--- src/rtl/seq_gen_controller.sv ---
`default_nettype none
// ============================================================================
//  Module      : seq_gen_controller
//  Description : Programmable 3-bit sequence player. A small table of 3-bit
//                entries is loaded while idle, then played back entry by
//                entry, each entry held for div+1 clock cycles. Playback is
//                either one-shot (ending with a done pulse) or looping.
//  Ports       : clk        - sole clock, rising edge
//                reset      - synchronous active-high reset
//                cfg_we     - table write strobe (accepted only when idle)
//                cfg_addr   - table write address
//                cfg_data   - table write data
//                start      - begin playback (level, acted on only when idle)
//                stop       - abort playback (wins over start when idle)
//                loop       - 1: wrap after last entry, 0: one-shot
//                len        - index of the last entry played
//                div        - hold count per entry minus one
//                seq_out    - registered sequence value (0 when idle)
//                seq_valid  - seq_out carries a live playback value
//                busy       - playback in progress
//                done       - one-cycle pulse on one-shot completion
//                cfg_err    - one-cycle pulse when a write is rejected
//  Revision    : 1.0 - initial release
// ============================================================================
module seq_gen_controller #(
    parameter int DEPTH = 8,
    parameter int DIV_W = 8
) (
    input  logic             clk,
    input  logic             reset,
    input  logic             cfg_we,
    input  logic [2:0]       cfg_addr,
    input  logic [2:0]       cfg_data,
    input  logic             start,
    input  logic             stop,
    input  logic             loop,
    input  logic [2:0]       len,
    input  logic [DIV_W-1:0] div,
    output logic [2:0]       seq_out,
    output logic             seq_valid,
    output logic             busy,
    output logic             done,
    output logic             cfg_err
);

    localparam logic [0:0] c_IDLE = 1'b0;
    localparam logic [0:0] c_RUN  = 1'b1;

    localparam logic [DIV_W-1:0] c_DIV_ONE = {{(DIV_W-1){1'b0}}, 1'b1};

    // ------------------------------------------------------------------
    // State
    // ------------------------------------------------------------------
    logic [0:0]       r_state;
    logic [0:0]       w_state_nxt;
    logic [2:0]       r_table [DEPTH];
    logic [2:0]       r_idx;
    logic [2:0]       w_idx_nxt;
    logic [DIV_W-1:0] r_div_cnt;
    logic [DIV_W-1:0] w_div_cnt_nxt;

    // Playback parameters captured at start; frozen for the whole run
    logic [2:0]       r_len;
    logic [2:0]       w_len_nxt;
    logic             r_loop;
    logic             w_loop_nxt;
    logic [DIV_W-1:0] r_div;
    logic [DIV_W-1:0] w_div_nxt;

    // Registered outputs
    logic [2:0]       r_seq_out;
    logic [2:0]       w_seq_out_nxt;
    logic             r_seq_valid;
    logic             r_busy;
    logic             r_done;
    logic             w_done_nxt;
    logic             r_cfg_err;
    logic             w_cfg_err_nxt;

    logic [2:0]       w_rd_val;

    // ------------------------------------------------------------------
    // State register
    // ------------------------------------------------------------------
    always_ff @(posedge clk) begin
        if (reset) begin
            r_state     <= c_IDLE;
            r_idx       <= 3'd0;
            r_div_cnt   <= '0;
            r_len       <= 3'd0;
            r_loop      <= 1'b0;
            r_div       <= '0;
            r_seq_out   <= 3'd0;
            r_seq_valid <= 1'b0;
            r_busy      <= 1'b0;
            r_done      <= 1'b0;
            r_cfg_err   <= 1'b0;
        end else begin
            r_state     <= w_state_nxt;
            r_idx       <= w_idx_nxt;
            r_div_cnt   <= w_div_cnt_nxt;
            r_len       <= w_len_nxt;
            r_loop      <= w_loop_nxt;
            r_div       <= w_div_nxt;
            r_seq_out   <= w_seq_out_nxt;
            r_seq_valid <= (w_state_nxt == c_RUN);
            r_busy      <= (w_state_nxt == c_RUN);
            r_done      <= w_done_nxt;
            r_cfg_err   <= w_cfg_err_nxt;
        end
    end

    // ------------------------------------------------------------------
    // Sequence table: writable only while idle, cleared by reset
    // ------------------------------------------------------------------
    always_ff @(posedge clk) begin
        if (reset) begin
            for (int i = 0; i < DEPTH; i++) begin
                r_table[i] <= 3'd0;
            end
        end else if (cfg_we && (r_state == c_IDLE)) begin
            // Addresses beyond DEPTH are silently dropped
            for (int i = 0; i < DEPTH; i++) begin
                if (cfg_addr == 3'(i)) begin
                    r_table[i] <= cfg_data;
                end
            end
        end
    end

    // A write attempted during playback is refused and flagged
    assign w_cfg_err_nxt = cfg_we && (r_state == c_RUN);

    // ------------------------------------------------------------------
    // Next-state logic
    // ------------------------------------------------------------------
    always_comb begin
        w_state_nxt   = r_state;
        w_idx_nxt     = r_idx;
        w_div_cnt_nxt = r_div_cnt;
        w_len_nxt     = r_len;
        w_loop_nxt    = r_loop;
        w_div_nxt     = r_div;
        w_done_nxt    = 1'b0;

        case (r_state)
            c_IDLE: begin
                w_idx_nxt     = 3'd0;
                w_div_cnt_nxt = '0;
                if (start && !stop) begin
                    w_state_nxt = c_RUN;
                    w_len_nxt   = len;
                    w_loop_nxt  = loop;
                    w_div_nxt   = div;
                end
            end

            c_RUN: begin
                if (stop) begin
                    // Abort: no done pulse, even on the final cycle
                    w_state_nxt   = c_IDLE;
                    w_idx_nxt     = 3'd0;
                    w_div_cnt_nxt = '0;
                end else if (r_div_cnt == r_div) begin
                    // Current entry has been held div+1 cycles
                    w_div_cnt_nxt = '0;
                    if (r_idx == r_len) begin
                        w_idx_nxt = 3'd0;
                        if (!r_loop) begin
                            w_state_nxt = c_IDLE;
                            w_done_nxt  = 1'b1;
                        end
                    end else begin
                        w_idx_nxt = r_idx + 3'd1;
                    end
                end else begin
                    w_div_cnt_nxt = r_div_cnt + c_DIV_ONE;
                end
            end

            default: begin
                w_state_nxt   = c_IDLE;
                w_idx_nxt     = 3'd0;
                w_div_cnt_nxt = '0;
            end
        endcase
    end

    // ------------------------------------------------------------------
    // Table read at the upcoming index; entries beyond DEPTH read as 0
    // ------------------------------------------------------------------
    always_comb begin
        w_rd_val = 3'd0;
        for (int i = 0; i < DEPTH; i++) begin
            if (w_idx_nxt == 3'(i)) begin
                w_rd_val = r_table[i];
            end
        end
    end

    // Output value is forced to 0 whenever the block is (or becomes) idle
    assign w_seq_out_nxt = (w_state_nxt == c_RUN) ? w_rd_val : 3'd0;

    assign seq_out   = r_seq_out;
    assign seq_valid = r_seq_valid;
    assign busy      = r_busy;
    assign done      = r_done;
    assign cfg_err   = r_cfg_err;

endmodule
`default_nettype wire
--- config.mk ---
export PLATFORM = ihp-sg13g2
export DESIGN_NAME = seq_gen_controller
export DESIGN_NICKNAME = d
export VERILOG_FILES = /design/src/rtl/seq_gen_controller.sv
export SDC_FILE = /design/constraint.sdc
export NUM_CORES = 1
export LEC_CHECK = 0
export BUFFER_PORTS_ARGS = -buffer_cell sg13g2_buf_4
export CORE_ASPECT_RATIO = 0.6
export CORE_MARGIN = 22
export CORE_UTILIZATION = 65
export CTS_BUF_LIST = sg13g2_buf_4 sg13g2_buf_8
export CTS_CLUSTER_SIZE = 5
export DETAILED_ROUTE_END_ITERATION = 12
export PLACE_DENSITY = 0.89
export SLEW_MARGIN = 20
export SYNTH_ARGS = -nofsm -noshare
export SYNTH_HDL_FRONTEND = slang
export SYNTH_SLANG_ARGS = --single-unit
--- constraint.sdc ---
create_clock -name clk -period 2.35 [get_ports clk]
set_clock_uncertainty 0.2 [all_clocks]
set_input_delay 0.3525 -clock clk [delete_from_list [all_inputs] [get_ports clk]]
set_output_delay 0.3525 -clock clk [all_outputs]
set_load 0.05 [all_outputs]
# Yosys cells after proc, flatten, opt, wreduce, memory -nomap -nowiden
# Memories as Yosys holds them, arrays and structs flattened.
# Index checks and enable logic that the tools add are counted.
[totals] regBits=29 latchBits=0 ram_bits=24 romBits=0 input_bits=23 out_inout_bits=7 elab_cells=113 mem_count=1
[op_classes] n_addsub=2 mul=0 div_mod_pow=0 n_lt_le_gt_ge=0 eq_ne=16 n_shift=0 muxes=64 bitwise_logic=12 reduce_logical=9
[memory_table] name="r_table" words=8 word_bits=3 read_ports=8 rd_clocked_by_memory_dff=0 wr=8 line="56" rtl="logic [2:0] r_table [DEPTH];"
[op_table] op="$mux W3" n=19
[op_table] op="$mux W1" n=40
[op_table] op="$eq A3 B3 Y1 const B" n=8
[op_table] op="$mux W8" n=2
[op_table] op="$pmux W8 S2" n=1
[op_table] op="$eq A3 B2 Y1 const B" n=4
[op_table] op="$add A8 B1 Y8 const B" n=1
[op_table] op="$eq A8 B8 Y1" n=1
[op_table] op="$or A1 B1 Y1" n=8
[op_table] op="$eq A3 B1 Y1 const B" n=2
[op_table] op="$logic_not A3 Y1" n=2
[op_table] op="$pmux W3 S2" n=1
[op_table] op="$reduce_or A5 Y1" n=1
[op_table] op="$not A1 Y1" n=4
[op_table] op="$add A3 B1 Y3 const B" n=1
[op_table] op="$eq A3 B3 Y1" n=1
[op_table] op="$logic_and A1 B1 Y1" n=3
[op_table] op="$pmux W1 S2" n=1
[op_table] op="$reduce_and A2 Y1" n=1
[op_table] op="$reduce_or A2 Y1" n=1
[op_table] op="$logic_not A1 Y1" n=1

# Depth between registers and ports, before layout
[depth] word_depth=14 mapped_depth=8 mapped_depth_nobuf=6

# Least setup slack after synthesis
# Ideal clock, no wire load.
[synth_path] kind="in2reg" startpoint="input reset" endpoint="memory r_table[0][0]" t_arrival_ps=1053 path_slack_ps=979 stages=4 n_path_buf=1 path_cell_list="buf_8 -> nor4_1 -> nand3_1 -> mux2_1"
[synth_rtl] item="from (decl)" line="30" rtl="input logic reset,"
[synth_rtl] item="to (decl)" line="56"

# Worst setup path after layout
[layout_path] startpoint="register r_div_cnt[4]" endpoint="register r_seq_out[0], in the netlist seq_out[0]"
[layout_via] elab_chain_len=13 elab_cells_between_ends=25
[layout_lines] item="from (decl)" line="59" rtl="logic [DIV_W-1:0] r_div_cnt;"
[layout_lines] item="from (signal assigned)" line="101" rtl="r_div_cnt <= w_div_cnt_nxt;"
[layout_lines] item="$eq A8 B8 Y1 *" line="164" rtl="end else if (r_div_cnt == r_div) begin"
[layout_lines] item="$mux W3" line="164"
[layout_lines] item="$mux W3" line="159" rtl="if (stop) begin"
[layout_lines] item="$pmux W3 S2" line="146" rtl="case (r_state)"
[layout_lines] item="$logic_not A3 Y1" line="195" rtl="if (w_idx_nxt == 3'(i)) begin"
[layout_lines] item="$mux W3 (8 in a row)" line="195"
[layout_lines] item="to (signal assigned)" line="105" rtl="r_seq_out <= w_seq_out_nxt;"
[layout_lines] item="to (decl)" line="71" rtl="logic [2:0] r_seq_out;"
# Mark *: on every way between the ends. The rest lies on a longest branch, timed or not.
# A chain may end at the register's enable or synchronous reset.

==> results.cfg <==
[sta]
finalHoldViolCount = 0
fin_tns_setup_ps = 0
fin_crit_sh_pct = 71.1
drv_slew = 0
drv_fanout = 0
setup_viol = 0
setup_slack_ps = 679
relSlewSlack_pct = 76.4
rsz0062_at_grt = false
worst_pin_slew_ps = 593
whs_ps = 76.6
min_period_ps = 1670
max_freq_mhz = 598

[routing]
via_per_inst = 5.97
routed_wl_mm = 9.58
routed-wl-metal4_um = 283
highest_layer = Metal4
drt-pass1-iter-count = 4
drt-metal2-wl_mm = 4.56
drtAntennaViolNets = 0
drc = 0
drtIter0Drc = 142
wl_per_cell_um = 24.1
num_vias = 2371
wl_metal3_mm = 4.73

[cells_and_area]
area_growth_pct = 14.9
final_core_util_pct = 77.0
final_cells = 397
multi_input_area_um2 = 2370
diodes = 0
drive_above_1_share_pct = 10.8
finalNetCount = 419
seq_area_um2 = 2600
n_fill_cell = 330
final_area_um2 = 6080

[power_and_ir_drop]
power_frac_comb_pct = 8.3
pwr-share-clk_pct = 19.4
seqPwrFrac_pct = 72.3
p_sw_share_pct = 16.6
p_total_mw = 1.73
ir_drop_mv = 3.48
internal-power_mw = 1.45
p_sw_uw = 288
leakage_nw = 148
p_per_area_nw_per_um2 = 285

[clock_tree]
cts_root_buf = buf_4
clock_path_buffers = 2
cts_tree = done
cts_setup_buffers = 0
clock-sinks = 53
h-tree-depth = 3
cts_buffers = 9
postCtsHoldBufs = 0
clk_pin_slew_ps = 50
clk_latency_ps = 240
postCtsResizedCells = 0

[critical_path]
crit_arrival_ps = 1580
cp.required_ps = 2260
end_kind = register
startpoint_type = register
startpoint = r_div_cnt[4]
critPathKind = register to register
cp_max_fo = 6
worstReg2RegStart = r_div_cnt[4]

[yosys]
synth_flop_cell = dfrbpq_1
synth.most_common_cell = dfrbpq_1
synth_cell_types = 34
synth_common_cells = dfrbpq_1 (53), nand2_1 (50), a21oi_1 (27), nand3_1 (16), nor2_1 (16)
seq_area_frac_synth_pct = 49.1
synth_area_per_cell_um2 = 17.4
syn_inst = 304
synth_top_area_share_pct = 49.1
synth_area_leaders = dfrbpq_1 (49%), nand2_1 (6.9%), mux2_1 (5.1%)
yosys_warnings = 1
syn_area_um2 = 5290
synth_seq_cells = 53
synth_area_leader_cell = dfrbpq_1

[grt]
grt-ovfl-total = 0
grt_pass1_wl_mm = 15.7
gr-usage-all-layers_pct = 7.69
grt_pass1_vias = 2444
grt_max_degree = 9
antenna_found_initial = 0

[flow_run]
max_cap_viol_count = 0

[die]
num_tap_cells = 0
die_h_um = 114
die_area_um2 = 18300
die_w_um = 160
io_pins = 30
initial_core_util_pct = 67.0
rows = 18
core-area_um2 = 7900

[placement]
place_area_um2 = 5940
place_ws_ps = 730
place.gp.congestion = 0.524
port_buffers = 29
place_inst = 385
hpwl_mm = 7.74

[hold_path]
hp-class = input pin to register
hp-start = div[0]

[status]
status = finished, final reports clean
[cell usage in the layout (no fill, tap or decap)]
cell / n
a21o_1: 5
a21oi_1: 27
a221oi_1: 1
a22oi_1: 7
and2_1: 5
and3_1: 2
and4_1: 2
buf_1: 16
buf_4: 38
dfrbpq_1: 53
inv_1: 12
mux2_1: 15
mux2_2: 1
mux4_1: 3
nand2_1: 50
nand2b_1: 7
nand2b_2: 1
nand3_1: 16
nand3b_1: 3
nand4_1: 4
nor2_1: 16
nor2b_1: 13
nor2b_2: 1
nor3_1: 5
nor3_2: 2
nor4_1: 6
o21ai_1: 13
or3_1: 1
or4_1: 1
tiehi: 53
xnor2_1: 6
xor2_1: 12
[flip-flops by register name, summed over array words and instances (netlist names)]
signal,count
r_div,8
r_len,3
r_div_cnt,8
r_table,24
done,1
seq_out,3
r_loop,1
cfg_err,1
busy,1
r_idx,3
[final timing paths]
path / to / slack (ps) / cells past startpoint
min reg2reg: r_loop / 110 / 2
min: r_div[0] / 80 / 3
max: seq_out[0] / 680 / 8
max reg2reg: seq_out[0] / 680 / 8
[cells by family after synthesis]
group / after synthesis / synth area share [%]
mux: 19 / 7.68
compound gates: 53 / 9.77
xor+xnor: 18 / 4.94
buf+inv: 25 / 6.03
other cells: 1 / 0.137
simple gates: 135 / 22.4
flops: 53 / 49.1
[metal layers]
| layer | up-vias | track usage, % |
|---|---|---|
| Metal1 | 1224 | - |
| Metal4 | 0 | 0 |
| Metal3 | 76 | 13.1 |
| Metal2 | 1071 | 18.3 |
| Metal5 | - | 0 |
[critical path: stages (launching register included)]
cell,delay [ps]
dfrbpq_1,230
xor2_1,110
nor4_1,200
and2_1,190
buf_1,160
buf_1,150
nand3_1,100
a22oi_1,120
a21oi_1,80
[power by group through the flow]
| stage | sequential, mW | clock (mW) | combinational [mW] |
|---|---|---|---|
| 6_report | 1.25 | 0.337 | 0.143 |
| 5_1_grt | 1.25 | 0.373 | 0.158 |
| 4_1_cts | 1.25 | 0.340 | 0.140 |
| 3_5_place_dp | 1.27 | 0 | 0.140 |
| 3_3_place_gp | 1.27 | 0 | 0.134 |
| 2_1_floorplan | 1.27 | 0 | 0.109 |
[final cells by class]
type | instances | area share [%]
tie | 53 | 6.32
timing repair buffer | 45 | 8.83
clock buffer | 9 | 2.15
multi-input combinational | 225 | 39.0
sequential | 53 | 42.7
clock inverter | 3 | 0.268
inverter | 9 | 0.805
(Power assumes the default switching activity.)
